The PDK used here is ASAP7 with modified .lib files: the timing, capacitance and power values were changed, while the .lef, .gds and wire RC files are unchanged. All results below are for the modified .lib, and differ from what the original PDK gives.

## config.mk

```make
export PLATFORM = asap7
export DESIGN_NAME = tmds_period_scheduler_flat
export DESIGN_NICKNAME = d
export VERILOG_FILES = /design/src/rtl/tmds_period_scheduler_if.sv /design/src/rtl/tmds_period_scheduler.sv /design/src/flat_wrapper.sv
export SDC_FILE = /design/constraint.sdc
export NUM_CORES = 1
export LEC_CHECK = 0
export ABC_AREA = 1
export BUFFER_PORTS_ARGS = -buffer_cell BUFx4_ASAP7_75t_R
export CORE_AREA = 1 1 16 16.2
export CORNER = WC
export CTS_CLUSTER_SIZE = 10
export DETAILED_ROUTE_END_ITERATION = 10
export DIE_AREA = 0 0 17 17.2
export PLACE_DENSITY = 0.95
export SLEW_MARGIN = 40
export SYNTH_ARGS = -nofsm -noshare
export SYNTH_HDL_FRONTEND = slang
export SYNTH_SLANG_ARGS = --single-unit
export WC_NLDM_LIB_FILES = /design/modified/asap7sc7p5t_AO_RVT_SS_nldm_211120.lib /design/modified/asap7sc7p5t_INVBUF_RVT_SS_nldm_220122.lib /design/modified/asap7sc7p5t_OA_RVT_SS_nldm_211120.lib /design/modified/asap7sc7p5t_SIMPLE_RVT_SS_nldm_211120.lib /design/modified/asap7sc7p5t_SEQ_RVT_SS_nldm_220123.lib
```

## constraint.sdc

```tcl
# times in ps, capacitances in fF
create_clock -name pixel_clk -period 480 [get_ports pixel_clk]
set_input_delay 96 -clock pixel_clk [delete_from_list [all_inputs] [get_ports pixel_clk]]
set_output_delay 96 -clock pixel_clk [all_outputs]
set_load 0.5 [all_outputs]
```

## src/rtl/tmds_period_scheduler_if.sv

```systemverilog
// Pixel-side bundle between the timing generator, the period scheduler and the
// three TMDS encoders.
//   in_de / in_hsync / in_vsync / in_rgb : raw timing-generator stream
//   out_mode   : encoder mode (0 CTRL, 1 PREAMBLE, 2 GUARD, 3 VIDEO)
//   out_ctl    : CTL3..CTL0 for the encoders
//   out_hsync / out_vsync / out_rgb : re-timed stream toward the encoders
//   err_short_blank : one-cycle pulse, blanking too short for a preamble
// slave  = scheduler side, master = source/sink side (testbench or top level).
interface tmds_period_scheduler_if #(
  parameter int DW = 24
) ();
  logic          in_de;
  logic          in_hsync;
  logic          in_vsync;
  logic [DW-1:0] in_rgb;
  logic [1:0]    out_mode;
  logic [3:0]    out_ctl;
  logic          out_hsync;
  logic          out_vsync;
  logic [DW-1:0] out_rgb;
  logic          err_short_blank;

  modport slave (
    input  in_de, in_hsync, in_vsync, in_rgb,
    output out_mode, out_ctl, out_hsync, out_vsync, out_rgb, err_short_blank
  );

  modport master (
    output in_de, in_hsync, in_vsync, in_rgb,
    input  out_mode, out_ctl, out_hsync, out_vsync, out_rgb, err_short_blank
  );
endinterface

```

## src/rtl/tmds_period_scheduler.sv

```systemverilog
// Per-pixel sequencer for the HDMI TMDS encoders. The input stream is delayed by
// LATENCY cycles so the video preamble and leading guard band fit in front of
// every active run; with hdmi_en=0 the output only alternates CTRL/VIDEO (DVI).
// Ports:
//   pixel_clk : sole clock
//   rst       : synchronous reset, active-high
//   hdmi_en   : 1 inserts preamble/guard, sampled only at a de rise
//   bus       : slave side of tmds_period_scheduler_if (stream in, encoder controls out)
//
// state    | meaning
// CTRL     | blanking, control symbols (out_mode 0)
// PREAMBLE | video preamble, CTL=0001 (out_mode 1)
// GUARD    | leading video guard band (out_mode 2)
// VIDEO    | active pixels (out_mode 3)
module tmds_period_scheduler #(
  parameter int DW           = 24,
  parameter int PREAMBLE_LEN = 8,
  parameter int GUARD_LEN    = 2,
  parameter int CTRL_MIN     = 4
) (
  input  logic pixel_clk,
  input  logic rst,
  input  logic hdmi_en,
  tmds_period_scheduler_if.slave bus
);
  localparam int LATENCY = PREAMBLE_LEN + GUARD_LEN + 1;
  localparam int THR     = LATENCY + CTRL_MIN;
  localparam int BW      = $clog2(THR + 1);
  localparam int CW      = $clog2(PREAMBLE_LEN + GUARD_LEN + 1);

  typedef enum logic [1:0] {
    CTRL     = 2'd0,
    PREAMBLE = 2'd1,
    GUARD    = 2'd2,
    VIDEO    = 2'd3
  } state_t;

  state_t        state, state_nx;
  logic [CW-1:0] phase_cnt, phase_cnt_nx;

  // Stage i holds the input sampled i edges ago; stage LATENCY drives the outputs.
  logic [LATENCY-1:0] de_dl;
  logic [LATENCY:0]   hs_dl;
  logic [LATENCY:0]   vs_dl;
  logic [DW-1:0]      rgb_dl [LATENCY+1];

  logic [BW-1:0] blank_cnt;
  logic          rise;
  logic          blank_ok;
  logic          qual_rise;
  logic          short_rise;
  logic          err_q;

  // de_dl[0] is the de of the previous edge, so this is a rise at the current edge.
  assign rise     = bus.in_de & ~de_dl[0];
  // blank_cnt here is the pre-edge value, as needed for qualification.
  assign blank_ok = (blank_cnt >= BW'(THR));

  always_ff @(posedge pixel_clk) begin
    if (rst) begin
      de_dl      <= '0;
      hs_dl      <= '0;
      vs_dl      <= '0;
      for (int i = 0; i <= LATENCY; i++) rgb_dl[i] <= '0;
      blank_cnt  <= '0;
      qual_rise  <= 1'b0;
      short_rise <= 1'b0;
      err_q      <= 1'b0;
    end else begin
      de_dl     <= {de_dl[LATENCY-2:0], bus.in_de};
      hs_dl     <= {hs_dl[LATENCY-1:0], bus.in_hsync};
      vs_dl     <= {vs_dl[LATENCY-1:0], bus.in_vsync};
      rgb_dl[0] <= bus.in_rgb;
      for (int i = 1; i <= LATENCY; i++) rgb_dl[i] <= rgb_dl[i-1];

      if (bus.in_de)
        blank_cnt <= '0;
      else if (blank_cnt != BW'(THR))
        blank_cnt <= blank_cnt + BW'(1);

      // hdmi_en is only looked at here, so mid-line toggles have no effect.
      qual_rise  <= rise & hdmi_en & blank_ok;
      short_rise <= rise & hdmi_en & ~blank_ok;
      err_q      <= short_rise;
    end
  end

  always_ff @(posedge pixel_clk) begin
    if (rst) begin
      state     <= CTRL;
      phase_cnt <= '0;
    end else begin
      state     <= state_nx;
      phase_cnt <= phase_cnt_nx;
    end
  end

  // de_dl[LATENCY-1] is the de that reaches the outputs on the coming edge, so
  // CTRL/VIDEO switches line up with the delayed pixels.
  always_comb begin
    state_nx     = state;
    phase_cnt_nx = phase_cnt;
    case (state)
      CTRL: begin
        if (qual_rise) begin
          state_nx     = PREAMBLE;
          phase_cnt_nx = CW'(PREAMBLE_LEN - 1);
        end else if (de_dl[LATENCY-1]) begin
          state_nx = VIDEO;
        end
      end
      PREAMBLE: begin
        if (phase_cnt == '0) begin
          state_nx     = GUARD;
          phase_cnt_nx = CW'(GUARD_LEN - 1);
        end else begin
          phase_cnt_nx = phase_cnt - CW'(1);
        end
      end
      GUARD: begin
        if (phase_cnt == '0)
          state_nx = VIDEO;
        else
          phase_cnt_nx = phase_cnt - CW'(1);
      end
      VIDEO: begin
        if (!de_dl[LATENCY-1]) state_nx = CTRL;
      end
      default: state_nx = CTRL;
    endcase
  end

  assign bus.out_mode        = state;
  assign bus.out_ctl         = (state == PREAMBLE) ? 4'b0001 : 4'b0000;
  assign bus.out_hsync       = hs_dl[LATENCY];
  assign bus.out_vsync       = vs_dl[LATENCY];
  assign bus.out_rgb         = (state == VIDEO) ? rgb_dl[LATENCY] : '0;
  assign bus.err_short_blank = err_q;
endmodule
```

## src/flat_wrapper.sv

```systemverilog
// flat-port wrapper written by rule: the top's interface ports become plain ports
module tmds_period_scheduler_flat 
#(
  parameter int DW           = 24,
  parameter int PREAMBLE_LEN = 8,
  parameter int GUARD_LEN    = 2,
  parameter int CTRL_MIN     = 4
)
  (pixel_clk, rst, hdmi_en, bus_in_de, bus_in_hsync, bus_in_vsync, bus_in_rgb, bus_out_mode, bus_out_ctl, bus_out_hsync, bus_out_vsync, bus_out_rgb, bus_err_short_blank);
  tmds_period_scheduler_if #(.DW(DW)) bus_i ();
  input  logic pixel_clk;
  input  logic rst;
  input  logic hdmi_en;
  input wire logic [$bits(bus_i.in_de)-1:0] bus_in_de;
  input wire logic [$bits(bus_i.in_hsync)-1:0] bus_in_hsync;
  input wire logic [$bits(bus_i.in_vsync)-1:0] bus_in_vsync;
  input wire logic [$bits(bus_i.in_rgb)-1:0] bus_in_rgb;
  output wire logic [$bits(bus_i.out_mode)-1:0] bus_out_mode;
  output wire logic [$bits(bus_i.out_ctl)-1:0] bus_out_ctl;
  output wire logic [$bits(bus_i.out_hsync)-1:0] bus_out_hsync;
  output wire logic [$bits(bus_i.out_vsync)-1:0] bus_out_vsync;
  output wire logic [$bits(bus_i.out_rgb)-1:0] bus_out_rgb;
  output wire logic [$bits(bus_i.err_short_blank)-1:0] bus_err_short_blank;
  assign bus_i.in_de = bus_in_de;
  assign bus_i.in_hsync = bus_in_hsync;
  assign bus_i.in_vsync = bus_in_vsync;
  assign bus_i.in_rgb = bus_in_rgb;
  assign bus_out_mode = bus_i.out_mode;
  assign bus_out_ctl = bus_i.out_ctl;
  assign bus_out_hsync = bus_i.out_hsync;
  assign bus_out_vsync = bus_i.out_vsync;
  assign bus_out_rgb = bus_i.out_rgb;
  assign bus_err_short_blank = bus_i.err_short_blank;
  tmds_period_scheduler #(.DW(DW), .PREAMBLE_LEN(PREAMBLE_LEN), .GUARD_LEN(GUARD_LEN), .CTRL_MIN(CTRL_MIN)) u_core (.pixel_clk(pixel_clk), .rst(rst), .hdmi_en(hdmi_en), .bus(bus_i));
endmodule
```

## asap7_excerpts/config.mk

```make
# Some lines of asap7/config.mk
# The design's config.mk overrides what is set with ?=.
export DONT_USE_CELLS          = *x1p*_ASAP7* *xp*_ASAP7*
export DONT_USE_CELLS          += SDF* ICG*
export IO_PLACER_H             ?= M4
export IO_PLACER_V             ?= M5
export MIN_ROUTING_LAYER       ?= M2
export MIN_CLK_ROUTING_LAYER   ?= M4
export MAX_ROUTING_LAYER       ?= M7
```

## asap7_excerpts/tech.lef

```lef
# Some lines of asap7/lef/asap7_tech_1x_201209.lef
LAYER M2
  TYPE ROUTING ;
  DIRECTION HORIZONTAL ;
  WIDTH 0.018 ;
  PITCH 0.045 0.036 ;
END M2
LAYER M3
  TYPE ROUTING ;
  DIRECTION VERTICAL ;
  PITCH 0.036 ;
  WIDTH 0.018 ;
END M3
LAYER M4
  TYPE ROUTING ;
  DIRECTION HORIZONTAL ;
  PITCH 0.048 ;
  WIDTH 0.024 ;
END M4
LAYER M5
  TYPE ROUTING ;
  DIRECTION VERTICAL ;
  PITCH 0.048 ;
  WIDTH 0.024 ;
END M5
LAYER M6
  TYPE ROUTING ;
  DIRECTION HORIZONTAL ;
  PITCH 0.064 ;
  WIDTH 0.032 ;
END M6
LAYER M7
  TYPE ROUTING ;
  DIRECTION VERTICAL ;
  PITCH 0.064 ;
  WIDTH 0.032 ;
  TYPE ROUTING ;
  DIRECTION VERTICAL ;
END M7
# Some lines of asap7/lef/asap7sc7p5t_28_R_1x_220121a.lef
SITE asap7sc7p5t
  CLASS CORE ;
  SIZE 0.054 BY 0.270 ;
END asap7sc7p5t
```

## asap7_excerpts/setRC.tcl

```tcl
# Some lines of asap7/setRC.tcl
# Resistance in kohm and capacitance in fF, per um of wire. Final timing uses extracted values instead.
set_layer_rc -layer M2 -resistance 4.62311E-02 -capacitance 1.84542E-01
set_layer_rc -layer M3 -resistance 3.63251E-02 -capacitance 1.53955E-01
set_layer_rc -layer M4 -resistance 2.03083E-02 -capacitance 1.89434E-01
set_layer_rc -layer M5 -resistance 1.93005E-02 -capacitance 1.71593E-01
set_layer_rc -layer M6 -resistance 1.18619E-02 -capacitance 1.76146E-01
set_layer_rc -layer M7 -resistance 1.25311E-02 -capacitance 1.47030E-01
set_wire_rc -signal -resistance 3.23151E-02 -capacitance 1.73323E-01
set_wire_rc -clock -resistance 5.13971E-02 -capacitance 1.44549E-01
```

## asap7_excerpts/modified/cells.lib

```liberty
/* modified .lib (not the original values) */
/* Excerpt of the modified library that the flow read. It holds, for a selection of cell families,
   the type with the most total area after synthesis (run 1). Some cells of the worst setup path
   after synthesis (run 1) are included. Some of that path's arcs have their delay table, with only
   the index points near the path's slews and loads. The other tables are samples, cut to their
   first index points. All files have the units and conditions of the first. Everything else is left
   out. */
/* /design/modified/asap7sc7p5t_AO_RVT_SS_nldm_211120.lib (modified) */
library (asap7sc7p5t_AO_RVT_SS_nldm_211120) {
  delay_model : table_lookup;
  capacitive_load_unit (1,ff);
  leakage_power_unit : "1pW";
  time_unit : "1ps";
  voltage_unit : "1V";
  input_threshold_pct_fall : 50;
  input_threshold_pct_rise : 50;
  nom_voltage : 0.63;
  output_threshold_pct_fall : 50;
  output_threshold_pct_rise : 50;
  slew_lower_threshold_pct_fall : 10;
  slew_lower_threshold_pct_rise : 10;
  slew_upper_threshold_pct_fall : 90;
  slew_upper_threshold_pct_rise : 90;
  lu_table_template (delay_template_7x7_x1) {
    variable_1 : input_net_transition;
    variable_2 : total_output_net_capacitance;
  }
  cell (AOI21x1_ASAP7_75t_R) {
    area : 0.11664;
    leakage_power () {
      value : 1356.58;
    }
    pin (Y) {
      direction : output;
      function : "(!A1 * !B) + (!A2 * !B)";
      timing () {
        related_pin : "A1";
        timing_sense : negative_unate;
        timing_type : combinational;
        cell_rise (delay_template_7x7_x1) {
          index_1 ("5, 10, 20");
          index_2 ("0.36, 0.72");
          values ( \
            "6.26314, 7.5414", \
            "6.88137, 8.16894", \
            "8.05137, 9.40181" \
          );
        }
      }
    }
    pin (A1) {
      direction : input;
      capacitance : 1.1324;
    }
    pin (A2) {
      direction : input;
      capacitance : 0.973887;
    }
    pin (B) {
      direction : input;
      capacitance : 1.17298;
    }
  }
}
/* /design/modified/asap7sc7p5t_INVBUF_RVT_SS_nldm_220122.lib (modified) */
library (asap7sc7p5t_INVBUF_RVT_SS_nldm_211120) {
  lu_table_template (delay_template_7x7_x1) {
    variable_1 : input_net_transition;
    variable_2 : total_output_net_capacitance;
  }
  cell (BUFx3_ASAP7_75t_R) {
    area : 0.08748;
    leakage_power () {
      value : 1640.73;
    }
    pin (Y) {
      direction : output;
      function : "A";
    }
    pin (A) {
      direction : input;
      capacitance : 0.693494;
    }
  }
  cell (BUFx4f_ASAP7_75t_R) {
    area : 0.11664;
    pin (Y) {
      direction : output;
      function : "A";
      timing () {
        related_pin : "A";
        timing_sense : positive_unate;
        timing_type : combinational;
        cell_rise (delay_template_7x7_x1) {
          index_1 ("10, 20");
          index_2 ("5.76, 11.52");
          values ( \
            "19.6494, 25.9334", \
            "22.1008, 28.3297" \
          );
        }
      }
    }
    pin (A) {
      direction : input;
      capacitance : 1.11936;
    }
  }
  cell (INVx1_ASAP7_75t_R) {
    area : 0.04374;
    leakage_power () {
      value : 268.72;
    }
    pin (Y) {
      direction : output;
      function : "!A";
    }
    pin (A) {
      direction : input;
      capacitance : 0.677156;
    }
  }
  cell (INVx4_ASAP7_75t_R) {
    area : 0.08748;
    pin (Y) {
      direction : output;
      function : "!A";
      timing () {
        related_pin : "A";
        timing_sense : negative_unate;
        timing_type : combinational;
        cell_rise (delay_template_7x7_x1) {
          index_1 ("5, 10, 20, 40");
          index_2 ("2.88, 5.76, 11.52");
          values ( \
            "6.13874, 9.29557, 15.3892", \
            "7.33821, 10.431, 16.583", \
            "9.57891, 12.8586, 19.0013", \
            "12.6815, 17.1986, 23.9706" \
          );
        }
      }
    }
    pin (A) {
      direction : input;
      capacitance : 2.54;
    }
  }
}
/* /design/modified/asap7sc7p5t_OA_RVT_SS_nldm_211120.lib (modified) */
library (asap7sc7p5t_OA_RVT_SS_nldm_211120) {
  lu_table_template (delay_template_7x7_x1) {
    variable_1 : input_net_transition;
    variable_2 : total_output_net_capacitance;
  }
  cell (OA21x2_ASAP7_75t_R) {
    area : 0.10206;
    leakage_power () {
      value : 1123.06;
    }
    pin (Y) {
      direction : output;
      function : "(A1 * B) + (A2 * B)";
      timing () {
        related_pin : "A1";
        timing_sense : positive_unate;
        timing_type : combinational;
        cell_rise (delay_template_7x7_x1) {
          index_1 ("5, 10");
          index_2 ("1.44, 2.88, 5.76");
          values ( \
            "24.1578, 28.7996, 36.9013", \
            "25.3827, 30.0309, 38.1352" \
          );
        }
      }
    }
    pin (A1) {
      direction : input;
      capacitance : 0.466835;
    }
    pin (A2) {
      direction : input;
      capacitance : 0.494061;
    }
    pin (B) {
      direction : input;
      capacitance : 0.483763;
    }
  }
}
/* /design/modified/asap7sc7p5t_SIMPLE_RVT_SS_nldm_211120.lib (modified) */
library (asap7sc7p5t_SIMPLE_RVT_SS_nldm_211120) {
  lu_table_template (delay_template_7x7_x1) {
    variable_1 : input_net_transition;
    variable_2 : total_output_net_capacitance;
  }
  power_lut_template (power_template_7x7_x1) {
    variable_1 : input_transition_time;
    variable_2 : total_output_net_capacitance;
  }
  cell (AND2x2_ASAP7_75t_R) {
    area : 0.08748;
    leakage_power () {
      value : 1490.58;
    }
    pin (Y) {
      direction : output;
      function : "(A * B)";
      internal_power () {
        related_pin : "B";
        rise_power (power_template_7x7_x1) {
          index_1 ("5, 10");
          index_2 ("1.44, 2.88, 5.76");
          values ( \
            "0.152733, 0.159388, 0.165298", \
            "0.150865, 0.157079, 0.163151" \
          );
        }
      }
    }
    pin (A) {
      direction : input;
      capacitance : 0.438546;
    }
    pin (B) {
      direction : input;
      capacitance : 0.48058;
    }
  }
  cell (AND3x2_ASAP7_75t_R) {
    area : 0.10206;
    pin (Y) {
      direction : output;
      function : "(A * B * C)";
      timing () {
        related_pin : "B";
        timing_sense : positive_unate;
        timing_type : combinational;
        cell_rise (delay_template_7x7_x1) {
          index_1 ("5, 10, 20");
          index_2 ("1.44, 2.88");
          values ( \
            "34.5052, 40.1275", \
            "35.6138, 41.2557", \
            "37.662, 43.3052" \
          );
        }
      }
    }
    pin (A) {
      direction : input;
      capacitance : 0.537107;
    }
    pin (B) {
      direction : input;
      capacitance : 0.499292;
    }
    pin (C) {
      direction : input;
      capacitance : 0.531378;
    }
  }
  cell (NAND2x1_ASAP7_75t_R) {
    area : 0.08748;
    leakage_power () {
      value : 581.343;
    }
    pin (Y) {
      direction : output;
      function : "(!A) + (!B)";
      timing () {
        related_pin : "A";
        timing_sense : negative_unate;
        timing_type : combinational;
        cell_rise (delay_template_7x7_x1) {
          index_1 ("5, 10");
          index_2 ("0.72, 1.44, 2.88");
          values ( \
            "11.1712, 14.7134, 21.6486", \
            "12.3983, 15.9709, 22.9349" \
          );
        }
      }
    }
    pin (A) {
      direction : input;
      capacitance : 0.795413;
    }
    pin (B) {
      direction : input;
      capacitance : 0.795022;
    }
  }
  cell (NOR2x1_ASAP7_75t_R) {
    area : 0.08748;
    leakage_power () {
      value : 1000.87;
    }
    pin (Y) {
      direction : output;
      function : "(!A * !B)";
      timing () {
        related_pin : "A";
        timing_sense : negative_unate;
        timing_type : combinational;
        cell_rise (delay_template_7x7_x1) {
          index_1 ("5, 10, 20");
          index_2 ("0.72, 1.44");
          values ( \
            "9.90074, 13.2023", \
            "11.0595, 14.3856", \
            "13.0656, 16.4165" \
          );
        }
      }
      internal_power () {
        related_pin : "B";
        rise_power (power_template_7x7_x1) {
          index_1 ("5, 10");
          index_2 ("0.72, 1.44, 2.88");
          values ( \
            "0.179063, 0.181669, 0.1831", \
            "0.174262, 0.177388, 0.180003" \
          );
        }
      }
    }
    pin (A) {
      direction : input;
      capacitance : 0.864989;
    }
    pin (B) {
      direction : input;
      capacitance : 0.879202;
    }
  }
  cell (OR2x2_ASAP7_75t_R) {
    area : 0.08748;
    leakage_power () {
      value : 881.184;
    }
    pin (Y) {
      direction : output;
      function : "(A) + (B)";
      timing () {
        related_pin : "A";
        timing_sense : positive_unate;
        timing_type : combinational;
        cell_rise (delay_template_7x7_x1) {
          index_1 ("5, 10");
          index_2 ("1.44, 2.88, 5.76");
          values ( \
            "14.5776, 17.5428, 22.9096", \
            "15.6299, 18.5923, 23.976" \
          );
        }
      }
    }
    pin (A) {
      direction : input;
      capacitance : 0.458843;
    }
    pin (B) {
      direction : input;
      capacitance : 0.472216;
    }
  }
  cell (TIELOx1_ASAP7_75t_R) {
    area : 0.04374;
    leakage_power () {
      value : 1.30493;
    }
    pin (L) {
      direction : output;
      function : "0";
    }
  }
  cell (XOR2x2_ASAP7_75t_R) {
    area : 0.16038;
    leakage_power () {
      value : 1349.53;
    }
    pin (Y) {
      direction : output;
      function : "(A * !B) + (!A * B)";
      timing () {
        related_pin : "A";
        timing_sense : positive_unate;
        timing_type : combinational;
        when : "!B";
        cell_rise (delay_template_7x7_x1) {
          index_1 ("5, 10");
          index_2 ("1.44, 2.88");
          values ( \
            "21.7057, 25.7177", \
            "22.6628, 26.6662" \
          );
        }
      }
    }
    pin (A) {
      direction : input;
      capacitance : 0.872673;
    }
    pin (B) {
      direction : input;
      capacitance : 0.928191;
    }
  }
}
/* /design/modified/asap7sc7p5t_SEQ_RVT_SS_nldm_220123.lib (modified) */
library (asap7sc7p5t_SEQ_RVT_SS_nldm_220123) {
  lu_table_template (delay_template_7x7) {
    variable_1 : input_net_transition;
    variable_2 : total_output_net_capacitance;
  }
  power_lut_template (passive_power_template_7x1) {
    variable_1 : input_transition_time;
  }
  cell (DFFHQNx1_ASAP7_75t_R) {
    area : 0.2916;
    leakage_power () {
      value : 2077.84;
    }
    pin (QN) {
      direction : output;
      function : "IQN";
      timing () {
        related_pin : "CLK";
        timing_sense : non_unate;
        timing_type : rising_edge;
        cell_fall (delay_template_7x7) {
          index_1 ("5, 10");
          index_2 ("1.44, 2.88");
          values ( \
            "60.2562, 70.4569", \
            "61.6669, 71.8779" \
          );
        }
      }
    }
    pin (CLK) {
      direction : input;
      capacitance : 0.473436;
      internal_power () {
        when : "(!D * !QN)";
        fall_power (passive_power_template_7x1) {
          index_1 ("5, 10, 20");
          values ( \
            "0.496432, 0.494119, 0.489612" \
          );
        }
      }
    }
    pin (D) {
      direction : input;
      capacitance : 0.55621;
    }
    ff (IQN,IQNN) {
      clocked_on : "CLK";
      next_state : "!D";
    }
  }
}
```

The following results are with the modified .lib, not the original.
# The excerpt's cells in the synthesized netlist (run 1)
# cell count total_area_um2
set synth_cell_usage {}
lappend synth_cell_usage {DFFHQNx1 336 97.978}
lappend synth_cell_usage {NOR2x1 305 26.681}
lappend synth_cell_usage {AND2x2 26 2.274}
lappend synth_cell_usage {BUFx3 24 2.100}
lappend synth_cell_usage {INVx1 36 1.575}
lappend synth_cell_usage {AOI21x1 13 1.516}
lappend synth_cell_usage {BUFx4f 10 1.166}
lappend synth_cell_usage {AND3x2 7 0.714}
lappend synth_cell_usage {NAND2x1 5 0.437}
lappend synth_cell_usage {XOR2x2 2 0.321}
lappend synth_cell_usage {OA21x2 2 0.204}
lappend synth_cell_usage {INVx4 2 0.175}
lappend synth_cell_usage {OR2x2 2 0.175}
lappend synth_cell_usage {TIELOx1 1 0.044}
lappend synth_cell_usage {{other types (19)} 48 5.759}
lappend synth_cell_usage {{all cells} 819 141.120}

# Cell delays on the worst setup path before layout (run 1)
# OpenSTA, ideal clock, no wires.
dict set report synth_path_start {
  path_kind {register to output}
  launch_clk_at_ps 0.0
}
# cell arc edges in_slew_ps load_cap_fF arc_delay_ps
set synth_arcs {}
lappend synth_arcs {DFFHQNx1 {CLK -> QN} {rise -> fall} 0.0 2.57 66.8}
lappend synth_arcs {BUFx12f {A -> Y} {fall -> fall} 40.3 10.91 25.5}
lappend synth_arcs {INVx4 {A -> Y} {fall -> rise} 11.7 5.70 10.8}
lappend synth_arcs {BUFx4f {A -> Y} {rise -> rise} 15.5 5.99 21.2}
lappend synth_arcs {AND3x2 {B -> Y} {rise -> rise} 17.7 0.50 33.5}
dict set report synth_capture {
  arrival_time_ps 157.8
  required_ps 384.0
  slack_ps 226.2
}

The following results are with the modified .lib, not the original.
==> out/qor.yml, run 1 <==
ctsRootBufferMaster: "BUFx4"
timing_hold_violations_final: 0
clock_power_share: 0.308
tritoncts: "done"
intPower_uw: 971
critPathMaxFanout: 27
tritoncts.num_buffers: 39
crit_type: "reg2out"
final_min_period_over_clock_period: 0.871
crit_arrival_ps: 322
power.density_mw_per_mm2: 8060
yosysSeqAreaShare: 0.694
combPwrFrac: 0.084
globalRouteTotalUtil: 0.0561
timing_worst_slew_pin_value_ps: 227
via_count: 5487
worst_case_vdd_ir_drop_v: 0.00399
register_share_of_total_power: 0.608
die-area_um2: 292
wire_length_of_the_first_global_routing_pass_mm: 2.24
power.switching_uw: 277
number_of_storage_elements_in_the_synthesis_netlist: 336
rr_worst_depth: 6
clock_skew_ps: 6.75
finalInstanceArea_um2: 155
antenna_nets_post_route: 0
avgViaCountPerCell: 5.52
worstSetupEndpointType: "primary output"
postCtsResizedCells: 0
syn_to_final_growth_pct: 9.78
clock_tree.htree_level_count: 2
synth_top_area_cells: "DFFHQNx1 69%, NOR2x1 19%, AND2x2 1.6%, BUFx3 1.5%, INVx1 1.1%"
min_path_type: "in2reg"
drtPass1Iterations: 4
synth_area_um2: 141
drtIter0Drc: 209
boundaryPins: 63
yosys.cell_count.top_type: "DFFHQNx1"
synth-warning-count: 1
postSynth.asyncResetShare: 0
weighted_congestion_at_the_end_of_routability_driven_global_placement: 0.505
layout.nets: 909
placement.cell_area_um2: 147
worst-endpoint-required_ps: 384
cts.repair_timing.setup_buffer_count: 0
share_of_post_route_cells_with_drive_strength_above_1: 0.179
timing.max_cap.violations: 0
grt_pass1_vias: 5724
dp_wirelength_um: 760
ys_top_cells_by_count: "336 x DFFHQNx1, 305 x NOR2x1, 36 x INVx1, 26 x AND2x2, 24 x BUFx3"
fin_crit_ps: 418
wire_per_inst_um: 1.31
synth_top_cell_area_share: 0.694
synth_top_area_cell: "DFFHQNx1"
syn-mean-instance-area_um2: 0.172
synthCells: 819
fillCellCount: 770
p_sw_frac: 0.221
floorplan.die.height_um: 17.2
grt_setup_unrepaired: "no"
start_kind: "flip-flop"
core-area_um2: 226
floorplan.die.width_um: 17
fmax_ghz: 2.39
cts.reportedPaths.clkPinSlew_ps: 14
maximum_number_of_pins_on_one_net_before_global_route_repair: 164
synth_cell_types: 33
maxSlewHeadroom: 0.290
initial_core_util: 0.624
final-max-slew-violation-count: 0
wirelength_mm: 1.30
worst_hold_path.num_cells: 2
row_count: 56
setup_total_negative_slack_ps: 0
post-route-drc-count: 0
cts_hold_buf: 0
cts_buffer_depth: 3
cts.sinks: 336
n_antenna_cell: 0
gr-total-overflow: 0
setup_viol: 0
count_of_input_and_output_buffers: 59
clk-insertion-delay-late_ps: 86
synthFlopType: "DFFHQNx1"
p_leak_nw: 1150
outcome: "complete, no violations"
[power groups by stage]
stage               Clock, mW  Combinational, mW  Sequential [mW]
floorplan                   0              0.108            0.770
global placement            0              0.101            0.775
detailed placement          0              0.103            0.776
CTS                     0.390              0.104            0.759
global route            0.410              0.110            0.759
finish                  0.385              0.105            0.759
[worst max-delay path, cell delays in order (launching register included)]
cell and delay (ps):
DFFHQNx1 120, INVx4 44, AND3x4 44, BUFx4 24
[worst paths after layout]
path | start | end | slack [ps]
setup reg to reg | u_core.bus.out_mode[0] | u_core.phase_cnt[2] | 224
hold reg to reg | u_core.rgb_dl[6][15] | u_core.rgb_dl[7][15] | 46
setup / recovery | u_core.bus.out_mode[0] | bus_out_rgb[8] | 62
hold / removal | rst | u_core.bus.err_short_blank | 24
[final cells by class]
| type | count | area (um^2) | area share |
|---|---|---|---|
| Multi-Input combinational cell | 398 | 36.8 | 0.238 |
| Inverter | 39 | 1.82 | 0.0118 |
| Sequential cell | 336 | 98.0 | 0.632 |
| Tie cell | 3 | 0.131 | 0.000847 |
| Clock buffer | 43 | 7.42 | 0.0479 |
| Timing Repair Buffer | 62 | 7.44 | 0.0480 |
| Tap cell | 112 | 3.27 | 0.0211 |
| Clock inverter | 1 | 0.0729 | 0.000471 |
[state kept, by name, indices dropped and copies added, names as in the netlist]
name and count:
u_core.short_rise 1, u_core.rgb_dl 288, u_core.phase_cnt 4, u_core.qual_rise 1, u_core.blank_cnt 4, u_core.de_dl 11
u_core.bus.out_mode 2, u_core.hs_dl 12, u_core.bus.err_short_blank 1, u_core.vs_dl 12
[logic make-up after synthesis]
logic type,count (synthesis),share of synthesized area
flip-flops,336,0.694
XOR/XNOR,5,0.00589
buffers and inverters,84,0.0446
other,1,0.000310
AO/OA/AOI/OAI,20,0.0167
AND/OR/NAND/NOR,373,0.238
[layer usage]
layer / wire (um) / up-vias / track usage
M1: - / 2535 / -
M2: 439 / 2755 / 0.103
M3: 710 / 146 / 0.123
M4: 103 / 51 / 0.0258
M5: 49 / 0 / 0.0212
M6: 0 / 0 / 0
M7: 0 / - / 0
[layout by cell type, fill, tap and decap left out, types with 3 or more instances in the layout]
| cell type | n |
|---|---|
| AND2x2 | 26 |
| AND3x1 | 16 |
| AND3x2 | 7 |
| AOI21x1 | 13 |
| BUFx24 | 4 |
| BUFx4 | 63 |
| BUFx8 | 37 |
| DFFHQNx1 | 336 |
| INVx1 | 36 |
| NAND2x1 | 5 |
| NAND2x2 | 3 |
| NOR2x1 | 305 |
| TIELOx1 | 3 |
[metrics by stage]
step / cells / power, mW / hold slack [ps] / util / setup slack [ps]
3_3_place_gp: 948 / 0.876 / 49.6 / 0.648 / 161
4_1_cts: 992 / 1.25 / 38.0 / 0.681 / 60.2
3_5_place_dp: 948 / 0.879 / 50.9 / 0.648 / 154
5_1_grt: 994 / 1.28 / 18.6 / 0.685 / 50.1
6_report: 994 / 1.25 / 23.9 / 0.685 / 61.8
2_1_floorplan: 821 / 0.877 / 49.0 / - / 226
(Power assumes the default switching activity.)
==> run 2, diff against run 1 <==
- CELL_PAD_IN_SITES_DETAIL_PLACEMENT: unset -> 1
- CELL_PAD_IN_SITES_GLOBAL_PLACEMENT: unset -> 2
- CORE_AREA: 1 1 16 16.2 -> 1 1 18.7 18.9
- DIE_AREA: 0 0 17 17.2 -> 0 0 19.7 19.9
- GPL_TIMING_DRIVEN: unset -> 0
- PLACE_DENSITY: 0.95 -> 0.94
The following results are with the modified .lib, not the original.
==> run 2 against run 1 <==
Against the previous run:
- utilization decreased by 18 points
- total power increased by 1.0%
- combinational power increased by 18%
- wire length increased by 2.5%
- critical endpoint is now bus_out_rgb[2]
- largest power group unchanged
==> out/qor.yml, run 2 (synthesis gave the netlist of run 1 again) <==
core-area_um2: 315  # +39%
cts.repair_timing.setup_buffer_count: 0  # unchanged
cts.sinks: 336  # unchanged
cp_num_cells: 5  # +2
layout.area.seq_um2: 98.0  # unchanged
syn_to_final_growth_pct: 12.3
m3WireLength_um: 685  # -3.5%
worstReg2RegStart: "u_core.phase_cnt[0]"
grt_setup_unrepaired: "no"
wire_per_inst_um: 1.26  # -3.7%
timing_hold_violations_final: 0  # unchanged
route.m4.wl_um: 94  # -8.7%
drtIter0Drc: 137  # -34%
final_min_period_over_clock_period: 0.777  # -0.0938
largest_reg_flops: 288  # unchanged
die-area_um2: 392  # +34%
grt_pass1_vias: 5885  # +2.8%
p_leak_nw: 1180  # +2.5%
wire_length_of_the_first_global_routing_pass_mm: 2.38  # +6.5%
setup_total_negative_slack_ps: 0  # unchanged
crit_type: "reg2out"
clock_skew_ps: 6.66  # -0.0837 ps
fmax_ghz: 2.68  # +12%
worst_setup_path_startpoint: "u_core.bus.out_mode[0]"
worstSetupEndpointType: "primary output"
dp_wirelength_mm: 1.00  # +32%
clock_tree.htree_level_count: 2  # unchanged
fin_crit_ps: 373  # -45.0 ps
postCtsResizedCells: 0  # unchanged
layout_common_cells: "336 x DFFHQNx1, 305 x NOR2x1, 63 x BUFx4, 36 x INVx1, 35 x BUFx8"
crit_arrival_ps: 277  # -45 ps
post-route-drc-count: 0  # unchanged
power.density_mw_per_mm2: 7970  # -1.2%
critical_path.endpoint: "bus_out_rgb[2]"
outcome: "complete, no violations"
final-max-slew-violation-count: 0  # unchanged
worst-path-buf-inv: 4  # +2
start_kind: "flip-flop"
critPathMaxFanout: 10  # -63%
wirelength_mm: 1.34  # +2.5%
cts_hold_buf: 0  # unchanged
routedLengthm2_um: 495  # +13%
finalInstanceArea_um2: 158  # +2.2%
critPathTopFamily: "buffers and inverters"
placement.cell_area_um2: 151  # +3.0%
gr-total-overflow: 0  # unchanged
multi_input_area_um2: 36.8  # unchanged
worst-endpoint-required_ps: 384  # about the same
registers.top_by_ff_count: "u_core.rgb_dl"
cpPeakStageDelay_ps: 71  # -49 ps
dpl_worst_slack_ps: 197  # +43.0 ps
critical_path.reg2reg.endpoint: "u_core.bus.out_mode[0]"
floorplan.die.width_um: 19.7  # +16%
tritoncts: "done"
crit_path_top_delay_cell: "DFFHQNx1"
maxSlewHeadroom: 0.794  # +0.503
critical_path.cell_chain: "BUFx12f > INVx4 > BUFx4f > AND3x2 > BUFx4"
rr_worst_depth: 5  # -1
weighted_congestion_at_the_end_of_routability_driven_global_placement: 0.501  # -0.77%
cts.reportedPaths.clkPinSlew_ps: 14  # about the same
setup_ws_ps: 107  # +45.0 ps
avgViaCountPerCell: 5.30  # -4.1%
share_of_post_route_cells_with_drive_strength_above_1: 0.217  # +0.0382
most_common_cell_after_layout_fill_and_taps_aside: "DFFHQNx1"
n_antenna_cell: 0  # unchanged
worst_case_vdd_ir_drop_v: 0.00216  # -46%
boundaryPins: 63  # unchanged
initial_core_util: 0.448  # -0.175
fillCellCount: 1697  # +120%
clk-insertion-delay-late_ps: 86  # about the same
timing_worst_slew_pin_value_ps: 66.0  # -161 ps
p_total_mw: 1.26  # +1.0%
floorplan.die.height_um: 19.9  # +16%
rrSetupSlack_ps: 281  # +56 ps
ctsRootBufferMaster: "BUFx4"
layout.nets: 950  # +4.5%
globalRouteTotalUtil: 0.0449  # -0.0111
via_count: 5598  # +2.0%
count_of_input_and_output_buffers: 58  # -1.7%
drtPass1Iterations: 2  # -2
maximum_number_of_pins_on_one_net_before_global_route_repair: 11  # -93%
cts_buffer_depth: 3  # unchanged
row_count: 66  # +18%
setup_viol: 0  # unchanged
min_path_type: "in2reg"
antenna_nets_post_route: 0  # unchanged
top_regs: "u_core.rgb_dl x288, u_core.hs_dl x12, u_core.vs_dl x12"
tritoncts.num_buffers: 39  # unchanged
timing.max_cap.violations: 0  # unchanged
worst_hold_path.num_cells: 2  # unchanged
-- run 2: cell types whose count changed in the layout (fill, tap and decap cells not counted) --
cell / change
BUFx6f: +3
BUFx8: -2
BUFx12f: +1
BUFx10: -1
BUFx24: -3
BUFx3: +24
BUFx2: +11
BUFx4f: +10
-- run 2: metrics by stage --
step	instances	utilization	hold WS (ps)
3_5_place_dp	1011	0.480	50.4
5_1_grt	1057	0.503	33.6
2_1_floorplan	821	-	49.0
4_1_cts	1057	0.503	37.2
3_3_place_gp	1011	0.480	49.6
6_report	1057	0.503	40.2
-- run 2: power by group --
group          leakage, nW  switching (mW)  internal (mW)
combinational          534          0.0716         0.0519
sequential             570         0.00876          0.744
clock                 80.1           0.204          0.180
-- run 2: routing by layer --
layer,vias to the layer above,track usage,share of wire
M5,0,0.0163,0.044
M3,128,0.101,0.51
M2,2786,0.0825,0.37
M1,2620,-,-
M4,64,0.0183,0.070
M7,-,0,0
M6,0,0,0
-- run 2: worst min-delay path by stage --
stage | startpoint | to | slack (ps)
final | bus_in_rgb[23] | u_core.rgb_dl[0][23] | 40
after global routing | bus_in_rgb[23] | u_core.rgb_dl[0][23] | 34
after CTS | bus_in_rgb[23] | u_core.rgb_dl[0][23] | 37
after detailed placement | u_core.vs_dl[2] | u_core.vs_dl[3] | 50
after global placement | u_core.vs_dl[2] | u_core.vs_dl[3] | 50
after floorplan | u_core.vs_dl[2] | u_core.vs_dl[3] | 49
-- run 2: layout make-up --
| class | instances | share of cell area |
|---|---|---|
| sequential | 336 | 0.618 |
| tie | 3 | 0.000828 |
| buffer | 45 | 0.0283 |
| clock inverter | 1 | 0.000460 |
| timing repair buffer | 58 | 0.0374 |
| multi-input combinational | 398 | 0.232 |
| clock buffer | 45 | 0.0465 |
| tap | 132 | 0.0243 |
| inverter | 39 | 0.0115 |
==> run 3, diff against run 2 <==
- ABC_AREA: 1 -> 0
- CORE_AREA: 1 1 18.7 18.9 -> 1 1 19.9 20.1
- DIE_AREA: 0 0 19.7 19.9 -> 0 0 20.9 21.1
- PLACE_DENSITY: 0.94 -> 0.87
- clock period: 480 -> 319 ps (I/O delays scaled with it)
The following results are with the modified .lib, not the original.
==> run 3 against run 2 <==
Against the previous run:
- clock skew rose by 0.66 ps
- utilization fell by 5.9 points
- synthesized cell count fell by 3.9%
- final cell count fell by 1.8%
- clock power rose by 49%
- total power rose by 40%
- flip-flop and latch count did not move
- synthesized area fell by 2.6%
- non-clock buffer count rose by 9
- worst setup slack got worse by 100 ps
- largest cell class unchanged
==> out/qor.yml, run 3 <==
outcome: "complete, no violations"
fillCellCount: 1812  # +6.8%
synth-warning-count: 1  # unchanged
worst_hold_path.num_cells: 2  # unchanged
synthCells: 787  # -3.9%
die-area_um2: 441  # +12%
largest_reg_flops: 288  # unchanged
drtPass1Iterations: 3  # +1
final_min_period_over_clock_period: 0.985
grtUsagem2: 0.0775  # -0.00506
yosysSeqAreaShare: 0.713  # +0.0183
ctsRootBufferMaster: "BUFx4"
p_total_mw: 1.76  # +40%
count_of_input_and_output_buffers: 58  # unchanged
postSynth.asyncResetShare: 0  # unchanged
worst_case_vdd_ir_drop_v: 0.00296  # +37%
rr_worst_depth: 5  # unchanged
clock_tree.htree_level_count: 2  # unchanged
grt_most_used_layer: "M3"
syn-mean-instance-area_um2: 0.175  # +1.4%
ys_top_cells_by_count: "336 x DFFHQNx1, 324 x NOR2x1, 41 x BUFx2, 32 x AND2x2, 9 x INVx1"
via_count: 5460  # -2.5%
synth_area_um2: 138  # -2.6%
p_sw_frac: 0.201  # -0.0240
yosys.cell_count.top_type: "DFFHQNx1"
timing_hold_violations_final: 0  # unchanged
combPwrFrac: 0.041  # -0.057
critPathMaxFanout: 9  # -1
cpPeakStageDelay_ps: 72  # about the same
holdCritStartpoint: "bus_in_rgb[19]"
worst-path-buf-inv: 2  # -2
synth_top_area_cells: "DFFHQNx1 71%, NOR2x1 21%, BUFx2 2.2%, AND2x2 2.0%, AOI211x1 0.38%"
number_of_storage_elements_in_the_synthesis_netlist: 336  # unchanged
maxSlewHeadroom: 0.797  # +0.00303
routing_usage_on_m3: 0.0836  # -0.0172
m3WireLength_um: 670  # -2.2%
power.switching_uw: 355  # +25%
floorplan.die.height_um: 21.1  # +6.0%
n_antenna_cell: 0  # unchanged
route.m4.wl_um: 110  # +17%
drtIter0Drc: 107  # -22%
syn_to_final_growth_pct: 15.2
tritoncts.num_buffers: 39  # unchanged
layout_common_cells: "336 x DFFHQNx1, 302 x NOR2x1, 46 x BUFx2, 41 x BUFx4, 35 x BUFx8"
grt_setup_unrepaired: "yes"
p_leak_nw: 1220  # +2.7%
holdWs_ps: 6.41  # -33.8 ps
worstSetupEndpointType: "primary output"
antenna_nets_post_route: 0  # unchanged
timing_worst_slew_pin_value_ps: 65.1  # -0.971 ps
final-max-slew-violation-count: 0  # unchanged
cts_buffer_depth: 3  # unchanged
intPower_mw: 1.41  # +44%
worst-endpoint-required_ps: 255  # -129 ps
clock_power_share: 0.325  # +0.021
wire_length_of_the_first_global_routing_pass_mm: 2.40  # +0.63%
row_count: 70  # +6.1%
clk-insertion-delay-late_ps: 87  # about the same
most_common_cell_after_layout_fill_and_taps_aside: "DFFHQNx1"
fmax_ghz: 3.18
crit_type: "reg2out"
worstReg2RegStart: "u_core.phase_cnt[0]"
register_share_of_total_power: 0.634  # +0.037
layout.nets: 926  # -2.5%
gr-usage-m4: 0.0195  # +0.00122
post-route-drc-count: 0  # unchanged
core-area_um2: 356  # +13%
initial_core_util: 0.386  # -0.0624
routedLengthm2_um: 510  # +3.0%
critical_path.reg2reg.endpoint: "u_core.phase_cnt[3]"
globalRouteTotalUtil: 0.0399  # -0.00504
crit_arrival_ps: 250  # -27 ps
maximum_number_of_pins_on_one_net_before_global_route_repair: 11  # unchanged
hold_end: "u_core.rgb_dl[0][19]"
synthFlopType: "DFFHQNx1"
floorplan.die.width_um: 20.9  # +6.1%
share_of_post_route_cells_with_drive_strength_above_1: 0.249  # +0.0321
power.density_mw_per_mm2: 11100  # +40%
rrSetupSlack_ps: 73  # -208 ps
wire_per_inst_um: 1.30  # +2.9%
crit_path_top_delay_cell: "DFFHQNx1"
cts.reportedPaths.clkPinSlew_ps: 15  # about the same
critPathTopFamily: "flip-flops"
cts.sinks: 336  # unchanged
critical_path.cell_chain: "BUFx2 > AND2x2 > BUFx4"
dp_wirelength_um: 947  # -5.3%
min_path_type: "in2reg"
setup_viol: 0  # unchanged
boundaryPins: 63  # unchanged
grt_pass1_vias: 5711  # -3.0%
start_kind: "flip-flop"
avgViaCountPerCell: 5.26  # -0.68%
synth_top_cell_area_share: 0.713  # +0.0183
clock_skew_ps: 7.32  # +0.660 ps
fin_crit_ps: 314
gr-total-overflow: 0  # unchanged
registers.top_by_ff_count: "u_core.rgb_dl"
timing.max_cap.violations: 0  # unchanged
tritoncts: "done"
synth_cell_types: 28  # -15%
wirelength_mm: 1.35  # +1.0%
weighted_congestion_at_the_end_of_routability_driven_global_placement: 0.508  # +1.5%
top_regs: "u_core.rgb_dl x288, u_core.hs_dl x12, u_core.vs_dl x12"
synth_top_area_cell: "DFFHQNx1"
[run 3: logic make-up after synthesis]
group,after synthesis,share of synthesized area
buffers and inverters,56,0.0293
other,1,0.000318
XOR/XNOR,2,0.00233
flip-flops,336,0.713
AO/OA/AOI/OAI,19,0.0173
AND/OR/NAND/NOR,373,0.238
[run 3: power by group through the flow]
stage               Combinational [mW]  Clock, mW  Sequential (mW)
CTS                             0.0746      0.586             1.12
global route                    0.0771      0.617             1.12
floorplan                       0.0577          0             1.14
finish                          0.0723      0.573             1.12
detailed placement              0.0717          0             1.14
global placement                0.0706          0             1.14
[run 3: how the worst max path moves through the flow]
stage          cells after the start               to                   start
2_1_floorplan                      5   bus_out_rgb[0]  u_core.bus.out_mode[1]
3_3_place_gp                       6   bus_out_rgb[4]  u_core.bus.out_mode[1]
3_5_place_dp                       6  bus_out_rgb[18]  u_core.bus.out_mode[1]
4_1_cts                            5  bus_out_rgb[17]  u_core.bus.out_mode[1]
5_1_grt                            4  bus_out_rgb[18]  u_core.bus.out_mode[1]
6_report                           3   bus_out_ctl[0]  u_core.bus.out_mode[1]
[run 3: what timing repair did]
action	CTS	global route
gates resized for setup	82	0
setup buffers	5	1
hold buffers	2	1
endpoints found under the hold margin	1	1
pin swaps	1	0
endpoints found under the setup margin	24	25
gates cloned	2	0
[run 3: layout make-up]
class | instances | area, um^2 | area share
inverter | 10 | 0.510 | 0.00322
multi-input combinational | 394 | 36.8 | 0.232
tie | 3 | 0.131 | 0.000828
clock buffer | 41 | 7.07 | 0.0446
buffer | 43 | 3.59 | 0.0226
clock inverter | 2 | 0.146 | 0.000920
timing repair buffer | 69 | 8.16 | 0.0515
sequential | 336 | 98.0 | 0.618
tap | 140 | 4.08 | 0.0258
[run 3: through the flow]
step | cell area (um^2) | setup TNS (ps) | utilization | setup WS (ps) | std cells
final | 158 | 0 | 0.445 | 4.72 | 1038
after global placement | 148 | 0 | 0.414 | 32.9 | 987
after CTS | 159 | -89.1 | 0.445 | -5.93 | 1038
after floorplan | 138 | 0 | - | 69.3 | 789
after global routing | 158 | -155 | 0.445 | -8.11 | 1038
after detailed placement | 148 | 0 | 0.414 | 30.6 | 987
[run 3: per-layer routing]
| layer | up-vias | share of wire |
|---|---|---|
| M1 | 2561 | - |
| M2 | 2697 | 0.38 |
| M3 | 146 | 0.50 |
| M4 | 56 | 0.082 |
| M5 | 0 | 0.043 |
| M6 | 0 | 0 |
| M7 | - | 0 |
[run 3: worst reg2reg max path: stages, from the launching register on]
cell,delay (ps)
DFFHQNx1,80
AND4x2,62
OR3x1,22
AND2x4,24
OA211x2,32
BUFx6f,15
